<file path="src/rtl/mul_seq_r32m.sv">
// mul_seq_r32m: iterative radix-2 shift-add multiplier for the RV32M
// MUL / MULH / MULHU / MULHSU group. Operands are reduced to magnitudes,
// multiplied over dataW shift-add steps, then sign-corrected in FIX.
// Optional build macro: MUL_SEQ_EARLY_EXIT_EN, which stops iterating once
// the remaining multiplier bits are all zero and applies the outstanding
// right shift in a single step.
module mul_seq_r32m #(
    parameter int dataW = 32
) (
    input  logic             clock,
    input  logic             reset,
    input  logic             start,
    input  logic             flush,
    input  logic [1:0]       mulCode,
    input  logic [dataW-1:0] A,
    input  logic [dataW-1:0] B,
    output logic             busy,
    output logic             done,
    output logic [dataW-1:0] result
);

    localparam int CNT_W = $clog2(dataW) + 1;
    localparam logic [dataW-1:0]   ONE_W  = {{(dataW-1){1'b0}}, 1'b1};
    localparam logic [2*dataW-1:0] ONE_2W = {{(2*dataW-1){1'b0}}, 1'b1};

    typedef enum logic [1:0] {
        ST_IDLE = 2'd0,
        ST_RUN  = 2'd1,
        ST_FIX  = 2'd2,
        ST_DONE = 2'd3
    } state_t;

    state_t             state_r;
    state_t             next_state_s;
    logic [1:0]         code_r;
    logic [dataW-1:0]   mcand_r;
    logic [dataW-1:0]   mplier_r;
    logic [2*dataW-1:0] acc_r;
    logic [CNT_W-1:0]   cnt_r;
    logic               neg_r;
    logic               busy_r;
    logic               done_r;
    logic [dataW-1:0]   result_r;

    logic               sign_a_s;
    logic               sign_b_s;
    logic [dataW-1:0]   abs_a_s;
    logic [dataW-1:0]   abs_b_s;
    logic [dataW:0]     addend_s;
    logic [dataW:0]     sum_s;
    logic [2*dataW-1:0] step_acc_s;
    logic [2*dataW-1:0] run_acc_s;
    logic [2*dataW-1:0] fixed_s;
    logic               last_iter_s;
`ifdef MUL_SEQ_EARLY_EXIT_EN
    logic [CNT_W-1:0]   shift_s;
`endif

    // Operand magnitudes and sign selection for the request on the inputs.
    always_comb begin
        sign_a_s = ((mulCode == 2'd1) || (mulCode == 2'd3)) && A[dataW-1];
        sign_b_s = (mulCode == 2'd1) && B[dataW-1];
        if (sign_a_s) begin
            abs_a_s = ~A + ONE_W;
        end else begin
            abs_a_s = A;
        end
        if (sign_b_s) begin
            abs_b_s = ~B + ONE_W;
        end else begin
            abs_b_s = B;
        end
    end

    // One shift-add step, termination test and final sign correction.
    always_comb begin
        if (mplier_r[0]) begin
            addend_s = {1'b0, mcand_r};
        end else begin
            addend_s = {(dataW+1){1'b0}};
        end
        sum_s      = {1'b0, acc_r[2*dataW-1:dataW]} + addend_s;
        step_acc_s = {sum_s, acc_r[dataW-1:1]};
`ifdef MUL_SEQ_EARLY_EXIT_EN
        // Remaining steps would only shift zeros in, so collapse them.
        last_iter_s = (mplier_r[dataW-1:1] == {(dataW-1){1'b0}});
        shift_s     = CNT_W'(dataW - 1) - cnt_r;
        if (last_iter_s) begin
            run_acc_s = step_acc_s >> shift_s;
        end else begin
            run_acc_s = step_acc_s;
        end
`else
        last_iter_s = (cnt_r == CNT_W'(dataW - 1));
        run_acc_s   = step_acc_s;
`endif
        if (neg_r) begin
            fixed_s = ~acc_r + ONE_2W;
        end else begin
            fixed_s = acc_r;
        end
    end

    // Next-state selection; flush always returns to IDLE.
    always_comb begin
        next_state_s = state_r;
        case (state_r)
            ST_IDLE: begin
                if (start && !flush) begin
                    next_state_s = ST_RUN;
                end else begin
                    next_state_s = ST_IDLE;
                end
            end
            ST_RUN: begin
                if (flush) begin
                    next_state_s = ST_IDLE;
                end else if (last_iter_s) begin
                    next_state_s = ST_FIX;
                end else begin
                    next_state_s = ST_RUN;
                end
            end
            ST_FIX: begin
                if (flush) begin
                    next_state_s = ST_IDLE;
                end else begin
                    next_state_s = ST_DONE;
                end
            end
            ST_DONE: next_state_s = ST_IDLE;
            default: next_state_s = ST_IDLE;
        endcase
    end

    // State register.
    always_ff @(posedge clock or posedge reset) begin
        if (reset) begin
            state_r <= ST_IDLE;
        end else begin
            state_r <= next_state_s;
        end
    end

    // Datapath registers: latch on accept, iterate in RUN, correct in FIX.
    always_ff @(posedge clock or posedge reset) begin
        if (reset) begin
            code_r   <= 2'd0;
            mcand_r  <= {dataW{1'b0}};
            mplier_r <= {dataW{1'b0}};
            acc_r    <= {(2*dataW){1'b0}};
            cnt_r    <= {CNT_W{1'b0}};
            neg_r    <= 1'b0;
            result_r <= {dataW{1'b0}};
        end else begin
            case (state_r)
                ST_IDLE: begin
                    if (next_state_s == ST_RUN) begin
                        code_r   <= mulCode;
                        mcand_r  <= abs_a_s;
                        mplier_r <= abs_b_s;
                        neg_r    <= sign_a_s ^ sign_b_s;
                        acc_r    <= {(2*dataW){1'b0}};
                        cnt_r    <= {CNT_W{1'b0}};
                    end
                end
                ST_RUN: begin
                    if (!flush) begin
                        acc_r    <= run_acc_s;
                        mplier_r <= mplier_r >> 1;
                        cnt_r    <= cnt_r + {{(CNT_W-1){1'b0}}, 1'b1};
                    end
                end
                ST_FIX: begin
                    if (!flush) begin
                        acc_r <= fixed_s;
                        if (code_r == 2'd0) begin
                            result_r <= fixed_s[dataW-1:0];
                        end else begin
                            result_r <= fixed_s[2*dataW-1:dataW];
                        end
                    end
                end
                ST_DONE: begin
                    cnt_r <= {CNT_W{1'b0}};
                end
                default: begin
                    cnt_r <= {CNT_W{1'b0}};
                end
            endcase
        end
    end

    // Registered handshake outputs derived from the upcoming state.
    always_ff @(posedge clock or posedge reset) begin
        if (reset) begin
            busy_r <= 1'b0;
            done_r <= 1'b0;
        end else begin
            busy_r <= (next_state_s == ST_RUN) || (next_state_s == ST_FIX);
            done_r <= (next_state_s == ST_DONE);
        end
    end

    assign busy   = busy_r;
    assign done   = done_r;
    assign result = result_r;

endmodule

</file>
<file path="config.mk">
export PLATFORM = asap7
export DESIGN_NAME = mul_seq_r32m
export DESIGN_NICKNAME = d
export VERILOG_FILES = /design/src/rtl/mul_seq_r32m.sv
export SDC_FILE = /design/constraint.sdc
export NUM_CORES = 1
export LEC_CHECK = 0
export ABC_CLOCK_PERIOD_IN_PS = 1790
export BUFFER_PORTS_ARGS = -buffer_cell BUFx2_ASAP7_75t_R
export CAP_MARGIN = 20
export CORE_UTILIZATION = 52
export CORNER = WC
export CTS_CLUSTER_SIZE = 16
export DETAILED_ROUTE_END_ITERATION = 8
export GPL_TIMING_DRIVEN = 1
export PLACE_DENSITY = 0.82
export SLEW_MARGIN = 20
export SYNTH_ARGS = -nofsm -noshare
export SYNTH_HDL_FRONTEND = slang
export SYNTH_SLANG_ARGS = --single-unit
</file>
<file path="constraint.sdc">
# times in ps, capacitances in fF
create_clock -name clock -period 1790 [get_ports clock]
set_clock_uncertainty 10 [all_clocks]
set_input_delay 537 -clock clock [delete_from_list [all_inputs] [get_ports clock]]
set_output_delay 537 -clock clock [all_outputs]
set_load 10 [all_outputs]
</file>
==> results of run 1 <==
-- placed cells by master (no fill, tap or decap), types with 22 or more instances in the layout --
master and n:
NAND2x1 76, OR4x1 28, AOI21x1 77, AO221x1 36, XNOR2x2 159, MAJx2 22, OR2x2 57, AND4x1 36
AND3x1 51, OA21x2 140, DFFASRHQNx1 173, INVx1 124, OR3x1 85, AO21x1 132, NOR2x1 44, BUFx2 112
OAI21x1 31, XOR2x2 24, TIEHIx1 173, OA211x2 64, AND2x2 59
-- worst paths after layout --
path,startpoint,endpoint
min in group asynchronous,reset,busy
worst max register to register,mplier_r[0],acc_r[56]
max in group asynchronous,reset,result[0]
worst min-delay path,mplier_r[28],mplier_r[28]
worst max-delay path,flush,acc_r[20]
worst min register to register,mplier_r[28],mplier_r[28]
-- power breakdown --
part | switching (W) | internal (W) | total [W]
clock network | 0.0000377 | 0.0000381 | 0.0000759
registers | 0.0000398 | 0.000103 | 0.000143
logic | 0.000116 | 0.000143 | 0.000261
-- registers in the layout, indices dropped and copies added, names as in the netlist --
register,cells
cnt_r,6
done,1
busy,1
acc_r,64
mcand_r,32
code_r,2
neg_r,1
mplier_r,32
state_r,2
result,32
-- final cells by class --
| class | count | area share, % |
|---|---|---|
| flip-flops and latches | 173 | 27.64 |
| clock buffers | 20 | 1.610 |
| clock inverters | 12 | 0.8049 |
| inverters | 127 | 2.372 |
| repair buffers | 126 | 4.147 |
| well taps | 150 | 1.843 |
| multi-input cells | 1233 | 58.40 |
| tie cells | 173 | 3.189 |
-- worst reg2reg max path, stage by stage, from the launching register on --
cell         delay (ps)
DFFASRHQNx1         127
BUFx5                95
BUFx3               163
AOI21x1              60
OR3x1                57
AND3x1               38
OR4x1                61
OA211x2              58
OAI21x1              24
AOI21x1              33
OR4x1                67
NAND3x1              27
-- logic make-up after synthesis --
logic type	after synthesis	synth area share, %
AO/OA/AOI/OAI	548	27.94
XOR/XNOR	184	13.43
adder cells (fa/ha/maj)	23	1.406
buffers and inverters	263	7.079
flip-flops	173	29.84
other	1	0.01990
AND/OR/NAND/NOR	478	20.28
-- stage by stage --
stage                     area, µm²  worst slack [ps]  power [W]  util [%]  instances
after floorplan               227.3             411.5  0.0003723         -       1842
after global placement        230.8             519.4  0.0003967     55.55       1978
after detailed placement      230.8             510.8  0.0004003     55.55       1978
after CTS                     236.6             642.2  0.0004756     56.93       2010
after global routing          237.3             623.7  0.0004940     57.11       2014
final                         237.3             642.1  0.0004799     57.11       2014
-- per-layer routing --
layer	vias up	track usage, %	routed length (µm)
M1	6109	-	-
M2	9280	29.49	1765
M3	1539	22.28	2372
M4	100	3.513	757
M5	2	2.600	126
M6	0	0	3
M7	-	0	0
==> impl_metrics.env, run 1 <==
export IMPL_num_rows=75
export IMPL_async_reset_ff_share_pct=100.0
export IMPL_synth_top_area_share_pct=29.84
export IMPL_drive_gt1_share_pct=38.25
export IMPL_reg2reg_slack_ps=932
export IMPL_yosysTopAreaCell="DFFASRHQNx1"
export IMPL_path_max_fanout=40
export IMPL_synth_seq_area_share_pct=29.84
export IMPL_initial_core_util_pct=52.89
export IMPL_crit_arrival_ps=1228
export IMPL_synth_area_leaders="DFFASRHQNx1 (30%), XNOR2x2 (12%), OA21x2 (6.5%)"
export IMPL_nNetsFinal=1922
export IMPL_drt_iter0_drc=591
export IMPL_grt_ovfl_total=0
export IMPL_cts_resized=0
export IMPL_ir_drop_v=0.0008663
export IMPL_chipHeight_um=22.56
export IMPL_netlist_instances=1670
export IMPL_critPathBufInv=5
export IMPL_wl_per_cell_um=2.495
export IMPL_synth_top_cells_by_count="DFFASRHQNx1 (173), XNOR2x2 (159), OA21x2 (140)"
export IMPL_required_ps=1870
export IMPL_fillers=2120
export IMPL_cpMostUsedCell="BUFx3"
export IMPL_setup_tns_ps=0
export IMPL_cts_setup_buffers=0
export IMPL_hp_class="reg2reg"
export IMPL_cts_tree="done"
export IMPL_ys_flop_type="DFFASRHQNx1"
export IMPL_fp_dieW_um=22.56
export IMPL_slowest_stage="NAND2x1"
export IMPL_path_cells="BUFx2 > INVx1 > AND2x2 > OAI21x1 > BUFx3 > INVx2 > NAND2x1 > AND3x1 > BUFx3 > AO221x1 > OA21x2"
export IMPL_dieArea_um2=508.8
export IMPL_r2r_cells=11
export IMPL_core_area_um2=415.5
export IMPL_grt_pass1_wl_um=7812
export IMPL_critPathCaptureType="flop"
export IMPL_dp_final_hpwl_um=3736
export IMPL_fmax_ghz=0.8712
export IMPL_critPathKind="in2reg"
export IMPL_drtPass1Iterations=4
export IMPL_min_period_over_period_pct=64.13
export IMPL_multi_input_area_um2=138.6
export IMPL_power_leakage_nw=2271
export IMPL_grt_start_max_net_pins=77
export IMPL_syn_to_final_growth_pct=7.981
export IMPL_slew_viol_final=0
export IMPL_cpLargestDelayFamily="buffers and inverters"
export IMPL_slowest_delay_ps=112
export IMPL_p_per_area_nw_per_um2=2022
export IMPL_hold_viol_final=0
export IMPL_synth_area_per_cell_um2=0.1316
export IMPL_cap_viol_max_count=0
export IMPL_gp_congestion=0.6119
export IMPL_numCtsBuffers=17
export IMPL_cts_hold_buf=0
export IMPL_wirelength_um=5024
export IMPL_grt_use_total_pct=11.79
export IMPL_synth_seq_cells=173
export IMPL_port_buffers=103
export IMPL_worst_pin_slew_ps=245.5
export IMPL_ioPinCount=104
export IMPL_post_route_min_period_ps=1148
export IMPL_rsz0062_at_grt="no"
export IMPL_ant_nets=0
export IMPL_synth_most_common_cell="DFFASRHQNx1"
export IMPL_slew_headroom_pct=23.29
export IMPL_finalSetupViolations=0
export IMPL_synth_cell_types=44
export IMPL_cts_sinks=173
export IMPL_seqCellArea_um2=65.58
export IMPL_path_depth=11
export IMPL_clk_pin_slew_worst_paths_ps=27
export IMPL_num_antenna_cells=0
export IMPL_synth_area_um2=219.8
export IMPL_hold_depth=1
export IMPL_yosysWarnings=1
export IMPL_grt_pass1_vias=14709
export IMPL_vias=17030
export IMPL_critPathLaunchType="primary input"
export IMPL_hold_ws_ps=72.01
export IMPL_vias_per_cell=8.456
export IMPL_cts_root_buf="BUFx4"
export IMPL_ctsHtreeMaxLevel=4
export IMPL_clk_latency_ps=132
export IMPL_clk_path_buf_depth=2
export IMPL_drc=0
export IMPL_status="finished, final reports clean"
Power figures use the tool's default switching activity.
==> run 2: changes to the inputs <==
--- a/config.mk
+++ b/config.mk
@@ -5,7 +5,7 @@
 export SDC_FILE = /design/constraint.sdc
 export NUM_CORES = 1
 export LEC_CHECK = 0
-export ABC_CLOCK_PERIOD_IN_PS = 1790
+export ABC_CLOCK_PERIOD_IN_PS = 1000
 export BUFFER_PORTS_ARGS = -buffer_cell BUFx2_ASAP7_75t_R
 export CAP_MARGIN = 20
 export CORE_UTILIZATION = 52
@@ -13,7 +13,7 @@
 export CTS_CLUSTER_SIZE = 16
 export DETAILED_ROUTE_END_ITERATION = 8
 export GPL_TIMING_DRIVEN = 1
-export PLACE_DENSITY = 0.82
+export PLACE_DENSITY = 0.85
 export SLEW_MARGIN = 20
 export SYNTH_ARGS = -nofsm -noshare
 export SYNTH_HDL_FRONTEND = slang
==> constraint.sdc (replaced) <==
# times in ps, capacitances in fF
create_clock -name clock -period 1000 [get_ports clock]
set_clock_uncertainty 10 [all_clocks]
set_input_delay 300 -clock clock [delete_from_list [all_inputs] [get_ports clock]]
set_output_delay 300 -clock clock [all_outputs]
set_load 10 [all_outputs]
==> impl_metrics.env, run 2 (same netlist as run 1, synthesis figures left out) <==
export IMPL_placed_area_um2=231.2
export IMPL_post_route_min_period_ps=810.8
export IMPL_grt_pass1_wl_um=7657
export IMPL_vias_per_cell=8.398
export IMPL_largest_register_ffs=64
export IMPL_clk_path_buf_depth=2
export IMPL_cap_viol_max_count=0
export IMPL_ctsHtreeMaxLevel=4
export IMPL_final_cell_mix="DFFASRHQNx1 (173), TIEHIx1 (173), XNOR2x2 (159)"
export IMPL_grt_start_max_net_pins=74
export IMPL_hold_viol_final=0
export IMPL_required_ps=1084
export IMPL_grt_pass1_vias=14658
export IMPL_finalInstanceArea_um2=237.8
export IMPL_syn_to_final_growth_pct=8.200
export IMPL_critPathCaptureType="flop"
export IMPL_numCtsBuffers=17
export IMPL_status="finished, final reports clean"
export IMPL_grt_use_total_pct=11.60
export IMPL_critPathKind="in2reg"
export IMPL_critPathLaunchType="primary input"
export IMPL_crit_arrival_ps=895
export IMPL_dieArea_um2=508.8
export IMPL_num_antenna_cells=0
export IMPL_cts_sinks=173
export IMPL_fmax_ghz=1.233
export IMPL_cts_root_buf="BUFx4"
export IMPL_setup_tns_ps=0
export IMPL_power_leakage_nw=2284
export IMPL_cts_setup_buffers=0
export IMPL_core_area_um2=415.5
export IMPL_fp_dieW_um=22.56
export IMPL_clk_latency_ps=135
export IMPL_nNetsFinal=1930
export IMPL_regMostFlops="acc_r"
export IMPL_initial_core_util_pct=52.89
export IMPL_rsz0062_at_grt="no"
export IMPL_ioPinCount=104
export IMPL_slew_headroom_pct=26.24
export IMPL_cts_resized=0
export IMPL_hp_class="reg2reg"
export IMPL_cts_tree="done"
export IMPL_slew_viol_final=0
export IMPL_vias=16972
export IMPL_ant_nets=0
export IMPL_drc=0
export IMPL_min_period_over_period_pct=81.08
export IMPL_num_rows=75
export IMPL_worst_pin_slew_ps=236.0
export IMPL_wl_per_cell_um=2.459
export IMPL_cts_hold_buf=0
export IMPL_drive_gt1_share_pct=38.48
export IMPL_drt_iter0_drc=616
export IMPL_clk_pin_slew_worst_paths_ps=25
export IMPL_chipHeight_um=22.56
export IMPL_grt_ovfl_total=0
export IMPL_drtPass1Iterations=4
export IMPL_p_per_area_nw_per_um2=3580
export IMPL_finalSetupViolations=0
export IMPL_ir_drop_v=0.001277
export IMPL_dp_final_hpwl_um=3745
export IMPL_port_buffers=103
export IMPL_gp_congestion=0.6147
export IMPL_fillers=2117
export IMPL_wirelength_um=4969
export IMPL_path_max_fanout=6
==> run 2: changes by cell type in the layout (fill, tap and decap cells not counted), sizes merged <==
cell,change
BUF,+8
CKINVDC,-1
==> run 2: final timing paths <==
| kind | from | to | slack (ps) | depth (start not counted) |
|---|---|---|---|---|
| max | A[3] | mcand_r[30] | 189 | 10 |
| min reg2reg | mplier_r[28] | mplier_r[28] | 72 | 1 |
| min in group asynchronous | reset | mplier_r[19] | 192 | 2 |
| min | mplier_r[28] | mplier_r[28] | 72 | 1 |
| max reg2reg | mplier_r[0] | acc_r[55] | 208 | 11 |
| max in group asynchronous | reset | mplier_r[6] | 562 | 3 |
==> run 2: area by class of cell <==
cell class	instances	area [µm²]	area share, %
multi-input combinational	1233	138.6	58.28
sequential	173	65.58	27.58
timing repair buffer	134	10.77	4.531
tie	173	7.567	3.182
inverter	127	5.657	2.379
tap	150	4.374	1.839
clock buffer	20	3.820	1.606
clock inverter	11	1.429	0.6009
==> run 2: where the power goes <==
part | internal (W) | switching, W
Combinational | 0.000255 | 0.000208
Sequential | 0.000185 | 0.0000710
Clock | 0.0000668 | 0.0000630
Total | 0.000507 | 0.000342
==> run 2: worst max-delay path: stages <==
cell and delay [ps]:
BUFx2 30, OR5x2 98, OR5x2 106, OR5x2 106
OR3x1 59, OR3x1 54, OR2x2 46, NAND2x2 20
XNOR2x1 39, OA21x2 33
==> run 2: stage by stage <==
stage          hold WS, ps  util (%)  std cells  total power, W  worst slack [ps]
6_report             72.21     57.22       2021       0.0008513             189.2
5_1_grt              74.16     57.22       2021       0.0008764             191.9
4_1_cts              72.78     56.91       2013       0.0008443             195.9
3_5_place_dp         71.17     55.65       1982       0.0007149             60.74
3_3_place_gp         71.81     55.65       1982       0.0007073             68.52
2_1_floorplan        67.77         -       1842       0.0006638             74.63
==> run 2: layer usage <==
metal / vias up / routed length (µm) / GRT usage (%)
M7: - / 0 / 0
M6: 0 / 0 / 0
M5: 0 / 117 / 2.402
M4: 127 / 754 / 3.475
M3: 1467 / 2415 / 23.04
M2: 9254 / 1682 / 27.77
M1: 6124 / - / -
==> run 3: changes to the inputs <==
--- a/config.mk
+++ b/config.mk
@@ -5,7 +5,7 @@
 export SDC_FILE = /design/constraint.sdc
 export NUM_CORES = 1
 export LEC_CHECK = 0
-export ABC_CLOCK_PERIOD_IN_PS = 1000
+export ABC_CLOCK_PERIOD_IN_PS = 690
 export BUFFER_PORTS_ARGS = -buffer_cell BUFx2_ASAP7_75t_R
 export CAP_MARGIN = 20
 export CORE_UTILIZATION = 52
==> constraint.sdc (replaced) <==
# times in ps, capacitances in fF
create_clock -name clock -period 690 [get_ports clock]
set_clock_uncertainty 10 [all_clocks]
set_input_delay 207 -clock clock [delete_from_list [all_inputs] [get_ports clock]]
set_output_delay 207 -clock clock [all_outputs]
set_load 10 [all_outputs]
==> impl_metrics.env, run 3 (same netlist as run 1, synthesis figures left out) <==
export IMPL_ant_nets=0
export IMPL_fin_cells=2167
export IMPL_power_leakage_nw=2496
export IMPL_status="finished, violations left"
export IMPL_wl_m2_um=1749
export IMPL_drtPass1Iterations=4
export IMPL_dp_cells=2121
export IMPL_ioPinCount=104
export IMPL_fp_dieW_um=22.56
export IMPL_finalInstanceArea_um2=249.4
export IMPL_chipHeight_um=22.56
export IMPL_drive_gt1_share_pct=42.94
export IMPL_drt_iter0_drc=516
export IMPL_num_antenna_cells=0
export IMPL_wl_per_cell_um=2.427
export IMPL_critPathKind="reg2reg"
export IMPL_required_ps=785
export IMPL_syn_to_final_growth_pct=13.50
export IMPL_p_total_w=0.001294
export IMPL_grt_pass1_wl_um=8111
export IMPL_cts_sinks=173
export IMPL_fmax_ghz=1.425
export IMPL_regMostFlops="acc_r"
export IMPL_port_buffers=103
export IMPL_num_rows=75
export IMPL_grt_start_max_net_pins=74
export IMPL_critPathBufInv=3
export IMPL_cts_root_buf="BUFx4"
export IMPL_p_per_area_nw_per_um2=5187
export IMPL_cts_tree="done"
export IMPL_critPathLaunchType="flop"
export IMPL_wl_m3_um=2554
export IMPL_dieArea_um2=508.8
export IMPL_vias=17666
export IMPL_slowest_delay_ps=96
export IMPL_hold_ws_ps=72.25
export IMPL_setup_ws_ps=-11.86
export IMPL_slew_viol_final=0
export IMPL_cts_hold_buf=0
export IMPL_grt_ovfl_total=0
export IMPL_largest_register_ffs=64
export IMPL_clk_pin_slew_worst_paths_ps=28
export IMPL_finalSetupViolations=6
export IMPL_crit_arrival_ps=796
export IMPL_wirelength_um=5260
export IMPL_pre_cts_slack_ps=-74.59
export IMPL_clk_latency_ps=135
export IMPL_core_area_um2=415.5
export IMPL_cap_viol_max_count=0
export IMPL_drc=0
export IMPL_final_common_cell="BUFx2"
export IMPL_m4WireLength_um=865
export IMPL_numCtsBuffers=17
export IMPL_initial_core_util_pct=52.89
export IMPL_path_cells="BUFx6f > BUFx10 > BUFx12f > OR5x1 > AO33x2 > NOR3x1 > AOI211x1 > OA211x2 > OA21x2 > XNOR2x2 > OA211x2"
export IMPL_slew_headroom_pct=25.75
export IMPL_gp_congestion=0.6341
export IMPL_worst_pin_slew_ps=237.6
export IMPL_violations="negative setup slack"
export IMPL_final_cell_mix="BUFx2 (249), DFFASRHQNx1 (173), TIEHIx1 (173)"
export IMPL_clk_path_buf_depth=2
export IMPL_post_route_min_period_ps=701.9
export IMPL_ctsHtreeMaxLevel=4
export IMPL_grt_pass1_vias=15481
export IMPL_ir_drop_v=0.002147
export IMPL_cpLargestDelayFamily="compound AO/OA/AOI/OAI gates"
export IMPL_slowest_stage="DFFASRHQNx1"
export IMPL_path_max_fanout=30
export IMPL_placed_area_um2=242.3
export IMPL_min_period_over_period_pct=101.7
export IMPL_hold_viol_final=0
export IMPL_vias_per_cell=8.152
export IMPL_dp_final_hpwl_um=3994
export IMPL_nNetsFinal=2076
export IMPL_cpMostUsedCell="OA211x2"
export IMPL_rsz0062_at_grt="yes"
export IMPL_grt_use_total_pct=12.32
export IMPL_critPathCaptureType="flop"
export IMPL_hp_class="reg2reg"
-- run 3: cell count changes in the layout (fill, tap and decap cells not counted), sizes merged --
cell     change
INV          +2
CKINVDC      -1
BUF        +145
-- run 3: final timing paths --
| check | startpoint | endpoint | slack (ps) | cells past startpoint |
|---|---|---|---|---|
| setup / recovery | mplier_r[0] | acc_r[59] | -12 | 11 |
| hold / removal | mplier_r[31] | mplier_r[31] | 72 | 1 |
| setup reg to reg | mplier_r[0] | acc_r[59] | -12 | 11 |
| hold reg to reg | mplier_r[31] | mplier_r[31] | 72 | 1 |
| max in group asynchronous | reset | result[11] | 405 | 3 |
| min in group asynchronous | reset | busy | 94 | 2 |
-- run 3: timing repair --
action,CTS,global route
setup buffers,2,10
pin swaps,2,4
endpoints found under the hold margin,0,0
setup endpoints to repair,4,11
gates resized for setup,5,3
cloned,0,1
-- run 3: area by class of cell --
cell class,count,area (µm²)
tie,173,7.567
sequential,173,65.58
timing repair buffer,280,22.44
fill,2054,166.1
tap,150,4.374
clock buffer,19,3.747
inverter,127,5.657
multi-input combinational,1233,138.6
clock inverter,12,1.487
-- run 3: power by group --
part           internal [W]  switching, W  total [W]
clock network     0.0000979     0.0000985   0.000197
logic              0.000405      0.000345   0.000752
registers          0.000267     0.0000774   0.000345
-- run 3: stage by stage --
| step | setup TNS, ps | utilization, % |
|---|---|---|
| after CTS | 0 | 59.69 |
| after detailed placement | -405.9 | 58.32 |
| after floorplan | -1081 | - |
| after global routing | -82.83 | 60.03 |
| after global placement | -292.2 | 58.32 |
| final | -38.22 | 60.03 |
-- run 3: per-layer routing --
metal | vias up | GRT usage (%) | part of all wire [%]
M7 | - | 0 | 0
M6 | 0 | 0 | 0.11
M5 | 4 | 1.728 | 1.6
M4 | 109 | 4.238 | 16
M3 | 1581 | 24.50 | 49
M2 | 9556 | 29.72 | 33
M1 | 6416 | - | -
